This design was run with modified .lib files in place of the original ASAP7 PDK's. Gate delays, capacitances and power were changed (see the excerpt below), so these are not the results of the original ASAP7. The PDK's .lef, .gds and wire RC files are unchanged.

**src/rtl/lstm_seq_scheduler.sv**
```systemverilog
// lstm_seq_scheduler
//
// Sequences one input sequence through a multi-layer LSTM datapath. On an accepted start it
// optionally clears the per-layer cell (C) and hidden (h) state, then feeds samples to the
// LSTM one at a time, waiting for each result before issuing the next. Results are buffered
// in a small output FIFO tagged with a last flag that marks the final sample of the sequence.
//
// Ports
//   clk, rst           rising-edge clock, synchronous active-high reset
//   start              one-cycle request to begin a sequence (honoured only when idle)
//   seq_len            sequence length, captured on start acceptance (0 completes at once)
//   keep_state         skip the C/h clear, captured on start acceptance
//   busy, done, err    status: busy until idle again, done pulse, sticky stray-result flag
//   x_data/x_valid/x_ready            input sample stream
//   lstm_ready                        LSTM can accept a sample
//   lstm_x_in/lstm_x_in_valid         sample issued to the LSTM
//   lstm_C_in/lstm_h_in               per-layer state clear values (always zero)
//   lstm_C_in_valid/lstm_h_in_valid   per-layer state write strobes
//   lstm_y_out/lstm_valid             LSTM result
//   y_data/y_last/y_valid/y_ready     buffered result stream
module lstm_seq_scheduler #(
  parameter int unsigned LAYERS    = 4,
  parameter int unsigned WIDTH     = 16,
  parameter int unsigned MAX_LEN   = 256,
  parameter int unsigned OUT_DEPTH = 4,
  localparam int unsigned LEN_W    = $clog2(MAX_LEN + 1)
) (
  input  logic                    clk,
  input  logic                    rst,
  input  logic                    start,
  input  logic [LEN_W-1:0]        seq_len,
  input  logic                    keep_state,
  output logic                    busy,
  output logic                    done,
  output logic                    err,
  input  logic [WIDTH-1:0]        x_data,
  input  logic                    x_valid,
  output logic                    x_ready,
  input  logic                    lstm_ready,
  output logic [WIDTH-1:0]        lstm_x_in,
  output logic                    lstm_x_in_valid,
  output logic [LAYERS*WIDTH-1:0] lstm_C_in,
  output logic [LAYERS*WIDTH-1:0] lstm_h_in,
  output logic [LAYERS-1:0]       lstm_C_in_valid,
  output logic [LAYERS-1:0]       lstm_h_in_valid,
  input  logic [WIDTH-1:0]        lstm_y_out,
  input  logic                    lstm_valid,
  output logic [WIDTH-1:0]        y_data,
  output logic                    y_last,
  output logic                    y_valid,
  input  logic                    y_ready
);

  localparam int unsigned PtrW = $clog2(OUT_DEPTH);
  localparam int unsigned CntW = PtrW + 1;

  typedef enum logic [2:0] {
    StIdle,
    StClrC,
    StClrH,
    StIssue,
    StWait,
    StDone
  } state_e;

  state_e           state_q;
  logic [LEN_W-1:0] len_q;
  logic [LEN_W-1:0] cnt_q;
  logic             busy_q;
  logic             done_q;
  logic             c_stb_q;
  logic             h_stb_q;
  logic             err_q;

  logic [WIDTH:0]   mem_q [OUT_DEPTH];
  logic [PtrW-1:0]  wr_ptr_q;
  logic [PtrW-1:0]  rd_ptr_q;
  logic [CntW-1:0]  fifo_cnt_q;

  logic             fifo_full;
  logic             fifo_empty;
  logic             x_ready_int;
  logic             x_fire;
  logic [LEN_W-1:0] cnt_inc;
  logic             is_last;
  logic             push;
  logic             pop;
  logic             stray;
  logic             y_valid_int;

  // ---------------------------------------------------------------------------------------
  // Handshake decode
  // ---------------------------------------------------------------------------------------
  always_comb begin
    fifo_full   = (fifo_cnt_q == CntW'(OUT_DEPTH));
    fifo_empty  = (fifo_cnt_q == '0);
    // Outputs are forced low for the whole time rst is high, including the first reset
    // cycle before the registers have been cleared.
    x_ready_int = (state_q == StIssue) && lstm_ready && !fifo_full && !rst;
    x_fire      = x_valid && x_ready_int;
    cnt_inc     = cnt_q + 1'b1;
    is_last     = (cnt_inc == len_q);
    push        = (state_q == StWait) && lstm_valid && !rst;
    y_valid_int = !fifo_empty && !rst;
    pop         = y_valid_int && y_ready;
    // A result arriving when none is outstanding is dropped and flagged.
    stray       = lstm_valid && (state_q != StWait);
  end

  // ---------------------------------------------------------------------------------------
  // Sequencing FSM with registered status/strobe outputs
  // ---------------------------------------------------------------------------------------
  always_ff @(posedge clk) begin
    if (rst) begin
      state_q <= StIdle;
      len_q   <= '0;
      cnt_q   <= '0;
      busy_q  <= 1'b0;
      done_q  <= 1'b0;
      c_stb_q <= 1'b0;
      h_stb_q <= 1'b0;
      err_q   <= 1'b0;
    end else begin
      done_q  <= 1'b0;
      c_stb_q <= 1'b0;
      h_stb_q <= 1'b0;
      if (stray) begin
        err_q <= 1'b1;
      end

      unique case (state_q)
        StIdle: begin
          if (start) begin
            len_q  <= seq_len;
            cnt_q  <= '0;
            busy_q <= 1'b1;
            // Accepting a start clears err unless a stray result lands in the same cycle.
            err_q  <= stray;
            if (seq_len == '0) begin
              state_q <= StDone;
              done_q  <= 1'b1;
            end else if (keep_state) begin
              state_q <= StIssue;
            end else begin
              state_q <= StClrC;
              c_stb_q <= 1'b1;
            end
          end
        end

        StClrC: begin
          state_q <= StClrH;
          h_stb_q <= 1'b1;
        end

        StClrH: begin
          state_q <= StIssue;
        end

        StIssue: begin
          if (x_fire) begin
            state_q <= StWait;
          end
        end

        StWait: begin
          if (lstm_valid) begin
            cnt_q <= cnt_inc;
            if (is_last) begin
              state_q <= StDone;
              done_q  <= 1'b1;
            end else begin
              state_q <= StIssue;
            end
          end
        end

        StDone: begin
          state_q <= StIdle;
          busy_q  <= 1'b0;
        end

        default: begin
          state_q <= StIdle;
          busy_q  <= 1'b0;
        end
      endcase
    end
  end

  // ---------------------------------------------------------------------------------------
  // Output FIFO. Pointers wrap naturally since OUT_DEPTH is a power of two. A push can never
  // find the FIFO full: a sample is only issued with a free slot, only one is in flight, and
  // the count cannot grow while waiting for its result.
  // ---------------------------------------------------------------------------------------
  always_ff @(posedge clk) begin
    if (push) begin
      mem_q[wr_ptr_q] <= {is_last, lstm_y_out};
    end
  end

  always_ff @(posedge clk) begin
    if (rst) begin
      wr_ptr_q   <= '0;
      rd_ptr_q   <= '0;
      fifo_cnt_q <= '0;
    end else begin
      if (push) begin
        wr_ptr_q <= wr_ptr_q + 1'b1;
      end
      if (pop) begin
        rd_ptr_q <= rd_ptr_q + 1'b1;
      end
      if (push && !pop) begin
        fifo_cnt_q <= fifo_cnt_q + 1'b1;
      end else if (pop && !push) begin
        fifo_cnt_q <= fifo_cnt_q - 1'b1;
      end
    end
  end

  // ---------------------------------------------------------------------------------------
  // Outputs
  // ---------------------------------------------------------------------------------------
  always_comb begin
    busy            = busy_q && !rst;
    done            = done_q && !rst;
    err             = err_q && !rst;
    x_ready         = x_ready_int;
    lstm_x_in       = x_data;
    lstm_x_in_valid = x_fire;
    lstm_C_in       = '0;
    lstm_h_in       = '0;
    lstm_C_in_valid = {LAYERS{c_stb_q && !rst}};
    lstm_h_in_valid = {LAYERS{h_stb_q && !rst}};
    y_data          = mem_q[rd_ptr_q][WIDTH-1:0];
    y_last          = mem_q[rd_ptr_q][WIDTH];
    y_valid         = y_valid_int;
  end

endmodule

```
**config.mk**
```make
export PLATFORM = asap7
export DESIGN_NAME = lstm_seq_scheduler
export DESIGN_NICKNAME = d
export VERILOG_FILES = /design/src/rtl/lstm_seq_scheduler.sv
export SDC_FILE = /design/constraint.sdc
export NUM_CORES = 1
export LEC_CHECK = 0
export BC_NLDM_LIB_FILES = /design/modified/asap7sc7p5t_AO_RVT_FF_nldm_211120.lib /design/modified/asap7sc7p5t_INVBUF_RVT_FF_nldm_220122.lib /design/modified/asap7sc7p5t_OA_RVT_FF_nldm_211120.lib /design/modified/asap7sc7p5t_SIMPLE_RVT_FF_nldm_211120.lib /design/modified/asap7sc7p5t_SEQ_RVT_FF_nldm_220123.lib
export BUFFER_PORTS_ARGS = -buffer_cell BUFx2_ASAP7_75t_R
export CAP_MARGIN = 20
export CORE_ASPECT_RATIO = 2
export CORE_MARGIN = 1.2
export CORE_UTILIZATION = 35
export CORNER = BC
export CTS_BUF_LIST = BUFx16f_ASAP7_75t_R
export CTS_CLUSTER_DIAMETER = 50
export DETAILED_ROUTE_END_ITERATION = 10
export PLACE_DENSITY = 0.67
export SLEW_MARGIN = 20
export SYNTH_ARGS = -nofsm -noshare
export SYNTH_HDL_FRONTEND = slang
export SYNTH_SLANG_ARGS = --single-unit
```
**constraint.sdc**
```tcl
# times in ps, capacitances in fF
create_clock -name clk -period 150 [get_ports clk]
set_input_delay 37.5 -clock clk [delete_from_list [all_inputs] [get_ports clk]]
set_output_delay 37.5 -clock clk [all_outputs]
set_load 1 [all_outputs]
```
**asap7_excerpts/config.mk**
```make
# Excerpt of asap7/config.mk
# The design's config.mk overrides what is set with ?=.
export DONT_USE_CELLS          = *x1p*_ASAP7* *xp*_ASAP7*
export DONT_USE_CELLS          += SDF* ICG*
export IO_PLACER_H             ?= M4
export IO_PLACER_V             ?= M5
export MIN_ROUTING_LAYER       ?= M2
export MIN_CLK_ROUTING_LAYER   ?= M4
export MAX_ROUTING_LAYER       ?= M7
```
**asap7_excerpts/tech.lef**
```lef
# Excerpt of asap7/lef/asap7_tech_1x_201209.lef
LAYER M2
  TYPE ROUTING ;
  DIRECTION HORIZONTAL ;
  WIDTH 0.018 ;
  PITCH 0.045 0.036 ;
END M2
LAYER M3
  TYPE ROUTING ;
  DIRECTION VERTICAL ;
  PITCH 0.036 ;
  WIDTH 0.018 ;
END M3
LAYER M4
  TYPE ROUTING ;
  DIRECTION HORIZONTAL ;
  PITCH 0.048 ;
  WIDTH 0.024 ;
END M4
LAYER M5
  TYPE ROUTING ;
  DIRECTION VERTICAL ;
  PITCH 0.048 ;
  WIDTH 0.024 ;
END M5
LAYER M6
  TYPE ROUTING ;
  DIRECTION HORIZONTAL ;
  PITCH 0.064 ;
  WIDTH 0.032 ;
END M6
LAYER M7
  TYPE ROUTING ;
  DIRECTION VERTICAL ;
  PITCH 0.064 ;
  WIDTH 0.032 ;
  TYPE ROUTING ;
  DIRECTION VERTICAL ;
END M7
# Excerpt of asap7/lef/asap7sc7p5t_28_R_1x_220121a.lef
SITE asap7sc7p5t
  CLASS CORE ;
  SIZE 0.054 BY 0.270 ;
END asap7sc7p5t
```
**asap7_excerpts/setRC.tcl**
```tcl
# Excerpt of asap7/setRC.tcl
# kohm/um and fF/um, for estimates until the routed wires are extracted.
set_layer_rc -layer M2 -resistance 4.62311E-02 -capacitance 1.84542E-01
set_layer_rc -layer M3 -resistance 3.63251E-02 -capacitance 1.53955E-01
set_layer_rc -layer M4 -resistance 2.03083E-02 -capacitance 1.89434E-01
set_layer_rc -layer M5 -resistance 1.93005E-02 -capacitance 1.71593E-01
set_layer_rc -layer M6 -resistance 1.18619E-02 -capacitance 1.76146E-01
set_layer_rc -layer M7 -resistance 1.25311E-02 -capacitance 1.47030E-01
set_wire_rc -signal -resistance 3.23151E-02 -capacitance 1.73323E-01
set_wire_rc -clock -resistance 5.13971E-02 -capacitance 1.44549E-01
```
**asap7_excerpts/modified/cells.lib**
```liberty
/* Modified .lib (not the original ASAP7 values) */
/* Excerpt of the modified library that the flow read. It holds, for a selection of cell families,
   the type with the most total area after synthesis of the first run. It also covers part of the
   worst setup path after synthesis of the first run. Delay tables are given for some arcs of that
   path, cut to the rows and columns near its slews and loads. Where several tables fit an arc's
   edges, the slowest sets its delay; tables that set no delay on this path are left out. The other
   tables are samples, cut to their first index points. Units and nominal conditions, the same in
   each file, are given once. Other cells, attributes and tables are omitted. */
/* /design/modified/asap7sc7p5t_AO_RVT_FF_nldm_211120.lib (modified) */
library (asap7sc7p5t_AO_RVT_FF_nldm_211120) {
  delay_model : table_lookup;
  capacitive_load_unit (1,ff);
  leakage_power_unit : "1pW";
  time_unit : "1ps";
  voltage_unit : "1V";
  nom_voltage : 0.77;
  lu_table_template (delay_template_7x7_x1) {
    variable_1 : input_net_transition;
    variable_2 : total_output_net_capacitance;
  }
  power_lut_template (power_template_7x7_x1) {
    variable_1 : input_transition_time;
    variable_2 : total_output_net_capacitance;
  }
  cell (AO21x1_ASAP7_75t_R) {
    area : 0.08748;
    leakage_power () {
      value : 89.3965;
    }
    pin (Y) {
      direction : output;
      function : "(A1 * A2) + (B)";
      timing () {
        related_pin : "A2";
        timing_sense : positive_unate;
        timing_type : combinational;
        cell_fall (delay_template_7x7_x1) {
          index_1 ("5, 10");
          index_2 ("0.72, 1.44");
          values ( \
            "10.2756, 11.9252", \
            "11.32, 12.9634" \
          );
        }
      }
      timing () {
        related_pin : "B";
        timing_sense : positive_unate;
        timing_type : combinational;
        when : "(!A1 * A2)";
        cell_fall (delay_template_7x7_x1) {
          index_1 ("5, 10");
          index_2 ("0.72, 1.44, 2.88");
          values ( \
            "11.3893, 13.0484, 15.9306", \
            "12.2365, 13.8969, 16.7706" \
          );
        }
      }
      internal_power () {
        related_pin : "B";
        when : "(!A1 * !A2)";
        rise_power (power_template_7x7_x1) {
          index_1 ("5, 10");
          index_2 ("0.72, 1.44, 2.88");
          values ( \
            "0.0984048, 0.103034, 0.107049", \
            "0.0936798, 0.0974892, 0.101645" \
          );
        }
      }
    }
    pin (A1) {
      direction : input;
      capacitance : 0.632408;
      rise_capacitance : 0.632408;
      fall_capacitance : 0.623829;
    }
    pin (A2) {
      direction : input;
      capacitance : 0.646856;
      rise_capacitance : 0.646856;
      fall_capacitance : 0.646681;
    }
    pin (B) {
      direction : input;
      capacitance : 0.647152;
      rise_capacitance : 0.639354;
      fall_capacitance : 0.647152;
    }
  }
}
/* /design/modified/asap7sc7p5t_INVBUF_RVT_FF_nldm_220122.lib (modified) */
library (asap7sc7p5t_INVBUF_RVT_FF_nldm_211120) {
  lu_table_template (delay_template_7x7_x1) {
    variable_1 : input_net_transition;
    variable_2 : total_output_net_capacitance;
  }
  power_lut_template (power_template_7x7_x1) {
    variable_1 : input_transition_time;
    variable_2 : total_output_net_capacitance;
  }
  cell (BUFx2_ASAP7_75t_R) {
    area : 0.0729;
    leakage_power () {
      value : 77.411;
    }
    pin (Y) {
      direction : output;
      function : "A";
      timing () {
        related_pin : "A";
        timing_sense : positive_unate;
        timing_type : combinational;
        cell_rise (delay_template_7x7_x1) {
          index_1 ("5, 10, 20, 40, 80");
          index_2 ("1.44, 2.88, 5.76, 11.52, 23.04, 46.08");
          values ( \
            "10.908, 12.8739, 16.3599, 22.9559, 35.9225, 61.7562", \
            "12.2188, 14.1796, 17.6677, 24.2625, 37.2256, 63.056", \
            "14.5415, 16.4902, 19.9694, 26.5633, 39.5355, 65.3627", \
            "17.695, 19.7064, 23.1971, 29.8539, 42.8318, 68.6549", \
            "21.7633, 23.8863, 27.4586, 34.066, 47.123, 72.9684" \
          );
        }
      }
      internal_power () {
        related_pin : "A";
        rise_power (power_template_7x7_x1) {
          index_1 ("5, 10, 20");
          index_2 ("1.44, 2.88");
          values ( \
            "0.177993, 0.186115", \
            "0.172665, 0.179738", \
            "0.168141, 0.173083" \
          );
        }
      }
    }
    pin (A) {
      direction : input;
      capacitance : 0.565501;
      rise_capacitance : 0.565501;
      fall_capacitance : 0.565172;
    }
  }
  cell (INVx1_ASAP7_75t_R) {
    area : 0.04374;
    leakage_power () {
      value : 17.2866;
    }
    pin (Y) {
      direction : output;
      function : "!A";
      timing () {
        related_pin : "A";
        timing_sense : negative_unate;
        timing_type : combinational;
        cell_rise (delay_template_7x7_x1) {
          index_1 ("5, 10");
          index_2 ("0.72, 1.44");
          values ( \
            "2.88291, 3.9791", \
            "3.70332, 4.91255" \
          );
        }
      }
    }
    pin (A) {
      direction : input;
      capacitance : 0.923017;
      rise_capacitance : 0.922965;
      fall_capacitance : 0.923017;
    }
  }
}
/* /design/modified/asap7sc7p5t_OA_RVT_FF_nldm_211120.lib (modified) */
library (asap7sc7p5t_OA_RVT_FF_nldm_211120) {
  lu_table_template (delay_template_7x7_x1) {
    variable_1 : input_net_transition;
    variable_2 : total_output_net_capacitance;
  }
  cell (OA211x2_ASAP7_75t_R) {
    area : 0.11664;
    leakage_power () {
      value : 120.857;
    }
    pin (Y) {
      direction : output;
      function : "(A1 * B * C) + (A2 * B * C)";
      timing () {
        related_pin : "A1";
        timing_sense : positive_unate;
        timing_type : combinational;
        cell_rise (delay_template_7x7_x1) {
          index_1 ("5, 10");
          index_2 ("1.44, 2.88");
          values ( \
            "19.359, 22.2435", \
            "20.7787, 23.5675" \
          );
        }
      }
    }
    pin (A1) {
      direction : input;
      capacitance : 0.487049;
      rise_capacitance : 0.482975;
      fall_capacitance : 0.487049;
    }
    pin (A2) {
      direction : input;
      capacitance : 0.513377;
      rise_capacitance : 0.51306;
      fall_capacitance : 0.513377;
    }
    pin (B) {
      direction : input;
      capacitance : 0.393315;
      rise_capacitance : 0.393315;
      fall_capacitance : 0.387262;
    }
    pin (C) {
      direction : input;
      capacitance : 0.402535;
      rise_capacitance : 0.402535;
      fall_capacitance : 0.395228;
    }
  }
}
/* /design/modified/asap7sc7p5t_SIMPLE_RVT_FF_nldm_211120.lib (modified) */
library (asap7sc7p5t_SIMPLE_RVT_FF_nldm_250407) {
  lu_table_template (delay_template_7x7) {
    variable_1 : input_net_transition;
    variable_2 : total_output_net_capacitance;
  }
  cell (AND3x1_ASAP7_75t_R) {
    area : 0.08748;
    cell_leakage_power : 45.7824;
    leakage_power () {
      value : 45.7824;
    }
    pin (Y) {
      direction : output;
      function : "(A * B * C)";
      timing () {
        related_pin : "A";
        timing_sense : positive_unate;
        timing_type : combinational;
        cell_rise (delay_template_7x7) {
          index_1 ("5, 10");
          index_2 ("0.72, 1.44, 2.88");
          values ( \
            "13.3086, 15.4715, 19.1649", \
            "14.3695, 16.5205, 20.2082" \
          );
        }
      }
    }
    pin (A) {
      direction : input;
      capacitance : 0.888518;
      rise_capacitance : 0.887294;
      fall_capacitance : 0.888518;
    }
    pin (B) {
      direction : input;
      capacitance : 0.832928;
      rise_capacitance : 0.832928;
      fall_capacitance : 0.817735;
    }
    pin (C) {
      direction : input;
      capacitance : 0.877767;
      rise_capacitance : 0.877767;
      fall_capacitance : 0.86153;
    }
  }
  cell (NAND2x1_ASAP7_75t_R) {
    area : 0.08748;
    cell_leakage_power : 43.0835;
    leakage_power () {
      value : 43.0835;
    }
    pin (Y) {
      direction : output;
      function : "(!A) + (!B)";
      timing () {
        related_pin : "A";
        timing_sense : negative_unate;
        timing_type : combinational;
        cell_rise (delay_template_7x7) {
          index_1 ("5, 10");
          index_2 ("0.72, 1.44");
          values ( \
            "5.27336, 6.6349", \
            "6.38791, 7.75758" \
          );
        }
      }
    }
    pin (A) {
      direction : input;
      capacitance : 1.32715;
      rise_capacitance : 1.32715;
      fall_capacitance : 1.28573;
    }
    pin (B) {
      direction : input;
      capacitance : 1.32908;
      rise_capacitance : 1.3271;
      fall_capacitance : 1.32908;
    }
  }
  cell (NOR2x1_ASAP7_75t_R) {
    area : 0.08748;
    cell_leakage_power : 35.7809;
    leakage_power () {
      value : 35.7809;
    }
    pin (Y) {
      direction : output;
      function : "(!A * !B)";
      timing () {
        related_pin : "B";
        timing_sense : negative_unate;
        timing_type : combinational;
        cell_fall (delay_template_7x7) {
          index_1 ("20, 40, 80");
          index_2 ("0.72, 1.44, 2.88");
          values ( \
            "5.10997, 6.62737, 9.05397", \
            "6.4474, 8.4198, 11.6043", \
            "8.21669, 10.8117, 14.998" \
          );
        }
      }
    }
    pin (A) {
      direction : input;
      capacitance : 1.1766;
      rise_capacitance : 1.13697;
      fall_capacitance : 1.1766;
    }
    pin (B) {
      direction : input;
      capacitance : 1.19253;
      rise_capacitance : 1.19253;
      fall_capacitance : 1.19041;
    }
  }
  cell (OR3x1_ASAP7_75t_R) {
    area : 0.08748;
    cell_leakage_power : 43.684;
    leakage_power () {
      value : 43.684;
    }
    pin (Y) {
      direction : output;
      function : "(A) + (B) + (C)";
      timing () {
        related_pin : "A";
        timing_sense : positive_unate;
        timing_type : combinational;
        cell_rise (delay_template_7x7) {
          index_1 ("5, 10");
          index_2 ("0.72, 1.44");
          values ( \
            "5.5919, 6.75702", \
            "6.37963, 7.54622" \
          );
        }
      }
    }
    pin (A) {
      direction : input;
      capacitance : 0.777897;
      rise_capacitance : 0.777897;
      fall_capacitance : 0.776436;
    }
    pin (B) {
      direction : input;
      capacitance : 0.729693;
      rise_capacitance : 0.715737;
      fall_capacitance : 0.729693;
    }
    pin (C) {
      direction : input;
      capacitance : 0.769059;
      rise_capacitance : 0.753464;
      fall_capacitance : 0.769059;
    }
  }
  cell (TIELOx1_ASAP7_75t_R) {
    area : 0.04374;
    cell_leakage_power : 1.20633;
    leakage_power () {
      value : 1.20633;
    }
    pin (L) {
      direction : output;
      function : "0";
    }
  }
  cell (XNOR2x2_ASAP7_75t_R) {
    area : 0.16038;
    cell_leakage_power : 157.452;
    leakage_power () {
      value : 157.452;
    }
    pin (Y) {
      direction : output;
      function : "(A * B) + (!A * !B)";
      timing () {
        related_pin : "A";
        timing_sense : non_unate;
        timing_type : combinational;
        cell_rise (delay_template_7x7) {
          index_1 ("5, 10, 20");
          index_2 ("1.44, 2.88, 5.76");
          values ( \
            "18.6618, 20.7024, 24.3662", \
            "19.7016, 21.7472, 25.4072", \
            "21.5216, 23.5645, 27.234" \
          );
        }
      }
    }
    pin (A) {
      direction : input;
      capacitance : 1.00648;
      rise_capacitance : 1.00052;
      fall_capacitance : 1.00648;
    }
    pin (B) {
      direction : input;
      capacitance : 0.943336;
      rise_capacitance : 0.943336;
      fall_capacitance : 0.853942;
    }
  }
}
/* /design/modified/asap7sc7p5t_SEQ_RVT_FF_nldm_220123.lib (modified) */
library (asap7sc7p5t_SEQ_RVT_FF_nldm_220123) {
  lu_table_template (delay_template_7x7) {
    variable_1 : input_net_transition;
    variable_2 : total_output_net_capacitance;
  }
  power_lut_template (passive_power_template_7x1) {
    variable_1 : input_transition_time;
  }
  cell (DFFHQNx1_ASAP7_75t_R) {
    area : 0.2916;
    leakage_power () {
      value : 93.4328;
    }
    pin (QN) {
      direction : output;
      function : "IQN";
      timing () {
        related_pin : "CLK";
        timing_sense : non_unate;
        timing_type : rising_edge;
        cell_rise (delay_template_7x7) {
          index_1 ("5, 10, 20");
          index_2 ("0.72, 1.44");
          values ( \
            "24.6411, 27.0729", \
            "25.7893, 28.1921", \
            "27.6609, 30.0942" \
          );
        }
      }
    }
    pin (CLK) {
      direction : input;
      capacitance : 0.636852;
      rise_capacitance : 0.631288;
      fall_capacitance : 0.636852;
      internal_power () {
        when : "(!D * !QN)";
        fall_power (passive_power_template_7x1) {
          index_1 ("5, 10, 20");
          values ( \
            "0.956219, 0.9485, 0.941631" \
          );
        }
      }
    }
    pin (D) {
      direction : input;
      capacitance : 0.758047;
      rise_capacitance : 0.758047;
      fall_capacitance : 0.755492;
    }
    ff (IQN,IQNN) {
      clocked_on : "CLK";
      next_state : "!D";
    }
  }
}
```
# results with the modified .lib
Cells and area after synthesis of the first run, for the excerpt's cell types.
Cells by type: DFFHQNx1 (count 103, total area 30.035 sq um); BUFx2 (count 171, total area 12.466 sq um); AO21x1 (count 110, total area 9.623 sq um); NOR2x1 (count 96, total area 8.398 sq um); OA211x2 (count 30, total area 3.499 sq um); NAND2x1 (count 36, total area 3.149 sq um); INVx1 (count 61, total area 2.668 sq um); AND3x1 (count 17, total area 1.487 sq um); OR3x1 (count 17, total area 1.487 sq um); XNOR2x2 (count 9, total area 1.443 sq um); TIELOx1 (count 1, total area 0.044 sq um); other types (17) (count 84, total area 9.812 sq um); all cells (count 735, total area 84.112 sq um).

Cell delays on the worst setup path before layout of the first run. Ideal clock, no wire load.

Path kind: reg-to-output. Launch clock arrival: 0.0 ps.

Arc by arc: DFFHQNx1 (timing arc CLK to QN, edges rise to rise, input transition 0.0 ps, output load 0.57 fF, cell delay 23.0 ps); BUFx2 (timing arc A to Y, edges rise to rise, input transition 8.5 ps, output load 2.83 fF, cell delay 13.7 ps); BUFx2 (timing arc A to Y, edges rise to rise, input transition 9.8 ps, output load 11.75 fF, cell delay 24.5 ps); BUFx2 (timing arc A to Y, edges rise to rise, input transition 31.9 ps, output load 11.93 fF, cell delay 29.0 ps); NOR2x1 (timing arc B to Y, edges rise to fall, input transition 32.6 ps, output load 0.65 fF, cell delay 5.8 ps); AO21x1 (timing arc B to Y, edges fall to fall, input transition 6.4 ps, output load 0.65 fF, cell delay 11.5 ps); AO21x1 (timing arc A2 to Y, edges fall to fall, input transition 5.4 ps, output load 1.00 fF, cell delay 11.0 ps).

Data arrival time: 118.3 ps. Required time: 112.5 ps. Path slack: -5.8 ps.

# results with the modified .lib
==> results of run 1 <==
cells by family (layout without fill, tap and decap cells):
family                 after synthesis  count (layout)  share of synthesized area [%]
AO/OA/AOI/OAI                      165             165                          19.08
XOR/XNOR                            17              17                          3.276
buffers and inverters              251             211                          20.73
flip-flops                         103             103                          35.71
other                                1             128                        0.05200
AND/OR/NAND/NOR                    198             198                          21.15
synth_stat cells, drive strengths merged:
master	instances
NAND2	36
NOR2	96
AO21	110
TIELO	1
OR3	17
OR2	8
AND2	10
AOI211	2
OR5	3
INV	61
AOI21	11
OA211	30
AND4	2
OA21	7
AND3	18
BUF	190
XOR2	6
DFFHQN	103
OR4	8
XNOR2	11
OAI21	2
AO32	3
state kept, by name, indices dropped and copies added, names as in the netlist, named ones only:
| signal | count |
|---|---|
| err_q | 1 |
| busy_q | 1 |
| done_q | 1 |
| fifo_cnt_q | 3 |
| c_stb_q | 1 |
| mem_q | 68 |
| wr_ptr_q | 2 |
| cnt_q | 9 |
| len_q | 9 |
| h_stb_q | 1 |
| rd_ptr_q | 2 |
| state_q | 3 |
layer usage:
metal  wire length (µm)  track usage [%]
M2                  570            10.59
M3                  930            13.22
M4                  164            3.093
M5                  105            3.096
M6                    0          0.07695
M7                    0                0
where the power goes:
part	internal [mW]	total, mW	switching (mW)	leakage [nW]
sequential	1.83	1.99	0.166	9.26
clock	0.497	0.996	0.499	3.07
combinational	0.725	1.34	0.613	41.5
metrics by stage:
step | utilization (%) | setup WS (ps) | power [mW]
2_1_floorplan | - | -1.350 | 3.115
3_3_place_gp | 37.70 | -3.400 | 3.277
3_5_place_dp | 37.70 | -4.770 | 3.280
4_1_cts | 40.24 | -35.01 | 4.311
5_1_grt | 41.99 | -39.35 | 4.442
6_report | 41.99 | -34.74 | 4.326
cell type report:
| type | count | area share (%) |
|---|---|---|
| tie cells | 128 | 5.660 |
| clock buffers | 10 | 3.242 |
| inverters | 61 | 2.712 |
| repair buffers | 134 | 14.00 |
| clock inverters | 6 | 0.6780 |
| multi-input cells | 380 | 38.56 |
| flip-flops and latches | 103 | 30.43 |
| well taps | 160 | 4.716 |
worst max-delay path: cells and delay by family, from the launching register on:
kind	cells	cell delay, ps
DFF	1	37
AOI/OAI and AO/OA	2	36
buffers and inverters	2	29
and+or+nand+nor	1	5
worst paths after layout:
| path | from | to | slack, ps | depth (start not counted) |
|---|---|---|---|---|
| setup / recovery | register | y_data[5] | -35 | 5 |
| setup reg to reg | state_q[1] | fifo_cnt_q[1] | -4 | 9 |
| hold reg to reg | mem_q[3][16] | mem_q[3][16] | 30 | 3 |
| hold / removal | keep_state | c_stb_q | 14 | 3 |
what timing repair did:
item	4_1_cts	5_1_grt
pin swaps	4	4
resized for setup	34	55
gates cloned	0	12
setup buffers	10	6
endpoints found under the setup margin	20	81
cells in the final DEF, fill, tap and decap left out, types with 2 or more instances in the layout:
cell / count
DFFHQNx2: 5
OR3x1: 17
OR2x2: 8
XOR2x2: 6
OA211x2: 30
BUFx4f: 6
BUFx2: 50
INVx5: 2
XNOR2x1: 2
BUFx16f: 10
OR4x1: 7
BUFx12f: 12
TIELOx1: 128
AND2x2: 8
AND2x4: 2
NOR2x1: 80
BUFx6f: 10
AO32x1: 3
XNOR2x2: 9
AND4x1: 2
AND3x1: 11
OAI21x1: 2
BUFx3: 56
NAND2x1: 36
AND3x4: 6
INVx1: 62
NOR2x2: 16
OA21x2: 7
AOI21x1: 11
OR5x1: 3
DFFHQNx1: 98
AO21x1: 110
AOI211x1: 2
INVx2: 2
==> results.tsv, run 1 <==
metric	value	unit
status	finished, violations left	
failing checks	negative setup slack	
Longest Clk Path Bufs	2	
crit-path max cell delay	37	ps
mean post-synth cell area	0.1144	µm²
Num CTS Buffers	9	
fin crit period	184.7	ps
Die ar.	325.0	µm²
sequential area share after synthesis	35.71	%
number of iterations in the first detailed-routing pass	4	
nets	866	
hpwl dp	1278	µm
Cell Area, Placed	88.82	µm²
CP cell instances	BUFx6f > NAND2x1 > OA211x2 > AO21x1 > BUFx2	
Critical Path RT	113	ps
Mapped Area	84.11	µm²
Placed Cells	939	
vias per cell	5.605	
die span in y	24.32	µm
vias in the first global route	5310	
GR Util All Layers	6.164	%
Initial Util	35.70	%
drt drc	0	
sequential cell area	30.11	µm²
Syn Inst Count	735	
n_diodes	0	
slowest cell on the critical path	DFFHQNx2	
initial DRC count	104	
critical path class	reg2out	
Leak	53.78	nW
CTS tree	built	
share of the synthesized area in the top cell type	35.71	%
final count of negative-setup-slack endpoints	54	
worst vdd ir	0.01872	V
Worst Skew	4.168	ps
Slew headroom	88.81	%
DR vias	5504	
clock-pin slew on the worst setup and hold paths	11	ps
Clock Latency Late Sink	34	ps
Final Max Tran Viols	0	
Warnings, synthesis	1	
gp weighted congestion	0.5179	
area of the core	235.6	µm²
WL/cell	1.802	µm
Cell variety after synth	28	
Hold Vio Cnt, Final	0	
Max Fclk	5413	MHz
largest net degree at the start of global routing	25	
ANT nets after route	0	
worst-path fanout max	18	
fraction of layout cells with a size suffix above 1	30.17	%
pwr dens	43730	nW/µm²
Critical Path Sink Type	primary output	
CTS Hold Bufs	0	
Worst Path Arrival	147	ps
largest cells by area after synthesis	DFFHQNx1 (36%), BUFx2 (15%), AO21x1 (11%)	
Root Driver	BUFx16f	
die span in x	13.36	µm
global-route wire length before repair	2551	µm
Clock Sinks	103	
num rows	80	
maxcap violations	0	
worst-margin pin slew	35.81	ps
GRT Residual Overflow	0	
setup TNS	-594.2	ps
Worst Hold Margin	14.10	ps
layout filler cell count	1183	
Layout area overhead	17.61	%
area of the multi-input gates	38.14	µm²
final std cell area, no fill	98.93	µm²
Yosys reg bits	103	
final period utilization	123.2	%
final worst setup slack	-34.74	ps
type of origin of the critical path	register	
RSZ-0062 raised after global routing	true	
leading area contributor after synthesis	DFFHQNx1	
Worst Hold Class	in2reg	
Port-buffer cells	63	
H-tree Lvls	3	
total routed wirelength	1770	µm
filler-free cell count of the finished design	982	
I/O pins	224	
Power figures use the tool's default switching activity.
==> inputs of run 2 (changes only) <==
--- a/config.mk
+++ b/config.mk
@@ -8,6 +8,8 @@
 export BC_NLDM_LIB_FILES = /design/modified/asap7sc7p5t_AO_RVT_FF_nldm_211120.lib /design/modified/asap7sc7p5t_INVBUF_RVT_FF_nldm_220122.lib /design/modified/asap7sc7p5t_OA_RVT_FF_nldm_211120.lib /design/modified/asap7sc7p5t_SIMPLE_RVT_FF_nldm_211120.lib /design/modified/asap7sc7p5t_SEQ_RVT_FF_nldm_220123.lib
 export BUFFER_PORTS_ARGS = -buffer_cell BUFx2_ASAP7_75t_R
 export CAP_MARGIN = 20
+export CELL_PAD_IN_SITES_DETAIL_PLACEMENT = 0
+export CELL_PAD_IN_SITES_GLOBAL_PLACEMENT = 1
 export CORE_ASPECT_RATIO = 2
 export CORE_MARGIN = 1.2
 export CORE_UTILIZATION = 35
@@ -15,7 +17,7 @@
 export CTS_BUF_LIST = BUFx16f_ASAP7_75t_R
 export CTS_CLUSTER_DIAMETER = 50
 export DETAILED_ROUTE_END_ITERATION = 10
-export PLACE_DENSITY = 0.67
+export PLACE_DENSITY = 0.84
 export SLEW_MARGIN = 20
 export SYNTH_ARGS = -nofsm -noshare
 export SYNTH_HDL_FRONTEND = slang
# results with the modified .lib
==> results.tsv, run 2 (synthesized netlist as in run 1, its figures left out) <==
metric	value	unit	change
status	finished, violations left		unchanged
failing checks	negative setup slack		unchanged
H-tree Lvls	3		unchanged
GRT Residual Overflow	0		unchanged
max FFs per register	68		unchanged
worst vdd ir	0.01629	V	was 0.01872 V
Leak	52.11	nW	was 53.78 nW
fin crit period	184.6	ps	was 184.7 ps
maxcap violations	0		unchanged
CTS Hold Bufs	0		unchanged
total routed wirelength	1698	µm	was 1770 µm
final count of negative-setup-slack endpoints	32		was 54
Hold Vio Cnt, Final	0		unchanged
Die ar.	325.0	µm²	unchanged
drt drc	0		unchanged
I/O pins	224		unchanged
area of the core	235.6	µm²	unchanged
RSZ-0062 raised after global routing	true		unchanged
fraction of layout cells with a size suffix above 1	29.08	%	was 30.17%
global-route wire length before repair	2547	µm	was 2551 µm
Longest Clk Path Bufs	2		unchanged
area of the multi-input gates	37.70	µm²	was 38.14 µm²
gp weighted congestion	0.5190		was 0.5179
worst-path fanout max	15		was 18
Max Fclk	5416	MHz	was 5413 MHz
Worst Path Arrival	147	ps	about the same
num rows	80		unchanged
pwr dens	44100	nW/µm²	was 43,730 nW/µm²
Slew headroom	88.86	%	was 88.81%
commonest non-fill, non-tap cells in the layout	TIELOx1 (128), AO21x1 (110), DFFHQNx1 (99)		was TIELOx1 (128), AO21x1 (110), DFFHQNx1 (98)
DR vias	5465		was 5,504
Worst Skew	4.211	ps	was 4.168 ps
WL/cell	1.729	µm	was 1.802 µm
Final Util	41.42	%	was 41.99%
ANT nets after route	0		unchanged
hpwl dp	1278	µm	about the same
type of origin of the critical path	register		unchanged
Clock Latency Late Sink	35	ps	was 34 ps
Final Max Tran Viols	0		unchanged
sequential cell area	30.09	µm²	was 30.11 µm²
Num CTS Buffers	9		unchanged
setup TNS	-600.6	ps	was -594.2 ps
Worst Hold Class	in2reg		unchanged
Critical Path Sink Type	primary output		unchanged
WL M3	885	µm	was 930 µm
critical path class	reg2out		unchanged
Root Driver	BUFx16f		unchanged
final period utilization	123.1	%	was 123.2%
die span in y	24.32	µm	unchanged
Initial Util	35.70	%	unchanged
Worst Hold Margin	13.14	ps	was 14.10 ps
CTS tree	built		unchanged
Critical Path RT	113	ps	about the same
layout filler cell count	1195		was 1,183
worst-margin pin slew	35.66	ps	was 35.81 ps
nets	866		unchanged
Layout area overhead	16.02	%	was 17.61%
M2 Wirelength	555	µm	was 570 µm
largest net degree at the start of global routing	19		was 25
M4 Wirelength	166	µm	was 164 µm
Reg with most FFs	mem_q		unchanged
GR Util All Layers	6.155	%	was 6.164%
Port-buffer cells	63		unchanged
number of iterations in the first detailed-routing pass	3		was 4
final worst setup slack	-34.64	ps	was -34.74 ps
most common cell after layout, fill and taps aside	TIELOx1		unchanged
top flop regs	mem_q (68), cnt_q (9), len_q (9)		unchanged
clock-pin slew on the worst setup and hold paths	12	ps	was 11 ps
vias per cell	5.565		was 5.605
die span in x	13.36	µm	unchanged
Clock Sinks	103		unchanged
initial DRC count	77		was 104
vias in the first global route	5416		was 5,310
n_diodes	0		unchanged
filler-free cell count of the finished design	982		unchanged
Placed Cells	945		was 939
run 2: changes by cell type in the layout (fill, tap and decap cells not counted), moves of 2 or more:
| cell | previous run | this run |
|---|---|---|
| BUFx12f | 12 | 7 |
| BUFx2 | 50 | 52 |
| BUFx6f | 10 | 13 |
| INVx4 | 0 | 2 |
| INVx5 | 2 | 0 |
| INVx6 | 0 | 2 |
| NOR2x1 | 80 | 87 |
| NOR2x2 | 16 | 9 |
run 2: worst max-delay path: stages (launching register included):
cell and delay (ps):
DFFHQNx2 42, BUFx4f 22, OA211x2 26, AO21x1 12, BUFx2 11
run 2: through the flow:
stage / power, mW / setup WS [ps] / area, µm²
floorplan: 3.115 / -1.350 / 91.66
global placement: 3.277 / -3.314 / 89.23
detailed placement: 3.282 / -4.043 / 89.23
CTS: 4.275 / -36.58 / 94.33
global route: 4.428 / -39.38 / 97.58
finish: 4.303 / -34.64 / 97.58
run 2: timing repair:
action                     in CTS  in global routing
gates resized for setup        22                 49
cloned                          1                  5
setup buffers                   7                  8
pin swaps                       7                  4
setup endpoints to repair      20                 81
run 2: layer usage:
metal,share of wire [%],track usage (%)
M7,0,0
M6,0,0
M5,5.4,2.936
M4,9.8,2.984
M3,52,13.33
M2,33,10.69
run 2: final timing paths:
| path | end | cells after the start | slack (ps) | from |
|---|---|---|---|---|
| max | y_data[13] | 4 | -35 | register |
| max reg2reg | mem_q[0][3] | 8 | -5 | state_q[1] |
| min | c_stb_q | 3 | 13 | keep_state |
| min reg2reg | mem_q[3][16] | 3 | 30 | mem_q[3][16] |
run 2: cell type report:
class | instances | area share [%]
Clock buffer | 9 | 2.958
Clock inverter | 7 | 0.8516
Inverter | 61 | 2.749
Multi-Input combinational cell | 380 | 38.64
Sequential cell | 103 | 30.84
Tap cell | 160 | 4.781
Tie cell | 128 | 5.737
Timing Repair Buffer | 134 | 13.45
run 2: where the power goes:
group | switching (mW) | total (mW) | internal [mW]
sequential | 0.169 | 1.99 | 1.82
clock | 0.518 | 0.975 | 0.457
combinational | 0.607 | 1.33 | 0.728
==> inputs of run 3 (changes only) <==
--- a/config.mk
+++ b/config.mk
@@ -9,10 +9,10 @@
 export BUFFER_PORTS_ARGS = -buffer_cell BUFx2_ASAP7_75t_R
 export CAP_MARGIN = 20
 export CELL_PAD_IN_SITES_DETAIL_PLACEMENT = 0
-export CELL_PAD_IN_SITES_GLOBAL_PLACEMENT = 1
+export CELL_PAD_IN_SITES_GLOBAL_PLACEMENT = 2
 export CORE_ASPECT_RATIO = 2
 export CORE_MARGIN = 1.2
-export CORE_UTILIZATION = 35
+export CORE_UTILIZATION = 28
 export CORNER = BC
 export CTS_BUF_LIST = BUFx16f_ASAP7_75t_R
 export CTS_CLUSTER_DIAMETER = 50
# results with the modified .lib
==> results.tsv, run 3 (synthesized netlist as in run 1, its figures left out) <==
metric	value	unit	change
status	finished, violations left		unchanged
failing checks	negative setup slack		unchanged
Design Power	4.218	mW	was 4.303 mW
fin crit period	182.6	ps	was 184.6 ps
worst-margin pin slew	37.80	ps	was 35.66 ps
RSZ-0062 raised after global routing	true		unchanged
Die ar.	394.4	µm²	was 325.0 µm²
global-route wire length before repair	2598	µm	was 2547 µm
drt drc	0		unchanged
nets	866		unchanged
H-tree Lvls	3		unchanged
CTS tree	built		unchanged
worst-path fanout max	14		was 15
most common cell after layout, fill and taps aside	TIELOx1		unchanged
Root Driver	BUFx16f		unchanged
Longest Clk Path Bufs	2		unchanged
ANT nets after route	0		unchanged
Critical Path Sink Type	primary output		unchanged
Worst Skew	3.627	ps	was 4.211 ps
largest net degree at the start of global routing	27		was 19
Clock Latency Late Sink	34	ps	was 35 ps
Leak	51.15	nW	was 52.11 nW
hold_sp	keep_state		unchanged
GR Util M2	8.709	%	was 10.69%
Num CTS Buffers	9		unchanged
clock-pin slew on the worst setup and hold paths	10	ps	was 12 ps
grt M4 use	3.203	%	was 2.984%
hold endpoint	c_stb_q		unchanged
fraction of layout cells with a size suffix above 1	28.33	%	was 29.08%
reg-to-reg endpoint	mem_q[3][16]		was mem_q[0][3]
Slew headroom	88.19	%	was 88.86%
Hold Vio Cnt, Final	0		unchanged
reg2reg path depth	8		unchanged
final count of negative-setup-slack endpoints	20		was 32
maxcap violations	0		unchanged
WL/cell	1.785	µm	was 1.729 µm
routing usage on M3	11.20	%	was 13.33%
Placed Cells	968		was 945
Clock Sinks	103		unchanged
worst vdd ir	0.009470	V	was 0.01629 V
GR Util All Layers	5.288	%	was 6.155%
pre-CTS setup slack	-4.177	ps	was -4.043 ps
Worst Hold Class	in2reg		unchanged
Critical Path RT	113	ps	about the same
filler-free cell count of the finished design	999		was 982
r2r setup slk	-0.4	ps	was -5 ps
number of iterations in the first detailed-routing pass	4		was 3
top flop regs	mem_q (68), cnt_q (9), len_q (9)		unchanged
Critical R2R Launch	state_q[0]		was state_q[1]
commonest non-fill, non-tap cells in the layout	TIELOx1 (128), AO21x1 (110), DFFHQNx1 (100)		was TIELOx1 (128), AO21x1 (110), DFFHQNx1 (99)
Final Max Tran Viols	0		unchanged
vias in the first global route	5466		was 5,416
final period utilization	121.8	%	was 123.1%
area of the core	296.6	µm²	was 235.6 µm²
Reg with most FFs	mem_q		unchanged
Worst Hold Margin	14.22	ps	was 13.14 ps
Port-buffer cells	63		unchanged
gp weighted congestion	0.5004		was 0.5190
Final Util	32.75	%	was 41.42%
vias per cell	5.448		was 5.565
critical path class	reg2out		unchanged
die span in x	14.66	µm	was 13.36 µm
num rows	90		was 80
I/O pins	224		unchanged
initial DRC count	118		was 77
hpwl dp	1358	µm	was 1278 µm
Initial Util	28.36	%	was 35.70%
CTS Hold Bufs	0		unchanged
final worst setup slack	-32.64	ps	was -34.64 ps
type of origin of the critical path	register		unchanged
total routed wirelength	1783	µm	was 1698 µm
die span in y	26.91	µm	was 24.32 µm
max FFs per register	68		unchanged
pwr dens	43440	nW/µm²	was 44,100 nW/µm²
DR vias	5443		was 5,465
GRT Residual Overflow	0		unchanged
Worst Path Arrival	145	ps	was 147 ps
hold depth	3		unchanged
Max Fclk	5475	MHz	was 5416 MHz
n_diodes	0		unchanged
Layout area overhead	15.46	%	was 16.02%
most used routing layer	M3		unchanged
## run 3: cell types whose count changed in the layout (fill, tap and decap cells not counted), sizes merged
| cell | previous run | this run |
|---|---|---|
| INV | 67 | 65 |
| CKINVDC | 1 | 0 |
## run 3: through the flow
step,instance area [µm²],TNS (ps)
after floorplan,91.66,-64.29
after global placement,90.31,-31.18
after detailed placement,90.31,-52.09
after CTS,94.80,-551.0
after global routing,97.12,-654.5
final,97.12,-528.8
## run 3: worst max-delay path: stages (launching register included)
cell	delay [ps]
DFFHQNx2	38
BUFx6f	17
NAND2x1	4
OA211x2	24
AO21x1	14
BUFx3	12
## run 3: how the worst max path moves through the flow
| stage | from | to | slack [ps] | cells after the start |
|---|---|---|---|---|
| final | register | y_data[0] | -33 | 5 |
| after global routing | register | y_data[15] | -38 | 6 |
| after CTS | register | y_data[13] | -35 | 5 |
| after detailed placement | register | y_data[14] | -4 | 5 |
| after global placement | register | y_data[14] | -3 | 5 |
| after floorplan | state_q[0] | mem_q[3][10] | -1 | 8 |
## run 3: final cells by class
| class | instances | area [µm²] |
|---|---|---|
| Fill cell | 1493 | 199.4 |
| Multi-Input combinational cell | 380 | 37.51 |
| Sequential cell | 103 | 30.08 |
| Timing Repair Buffer | 134 | 12.82 |
| Tie cell | 128 | 5.599 |
| Tap cell | 180 | 5.249 |
| Clock buffer | 9 | 2.887 |
| Inverter | 61 | 2.683 |
| Clock inverter | 4 | 0.2916 |
## run 3: what timing repair did
action | 4_1_cts | 5_1_grt
gates resized for setup | 20 | 28
setup buffers | 7 | 6
setup endpoints to repair | 20 | 70
hold endpoints to repair | 0 | 0
cloned | 0 | 5
pin swaps | 4 | 2
## run 3: power by group
part           total [mW]  switching [mW]  internal, mW
registers            1.99           0.162          1.83
logic                1.33           0.611         0.715
clock network       0.903           0.461         0.442
total                4.22            1.23          2.98
## run 3: routing by layer
layer | routed length (µm) | share of wire, % | up-vias
M1 | - | - | 2253
M6 | 0 | 0 | 0
M2 | 568 | 32 | 2827
M5 | 87 | 4.9 | 0
M4 | 225 | 13 | 94
M3 | 901 | 51 | 269
M7 | 0 | 0 | -
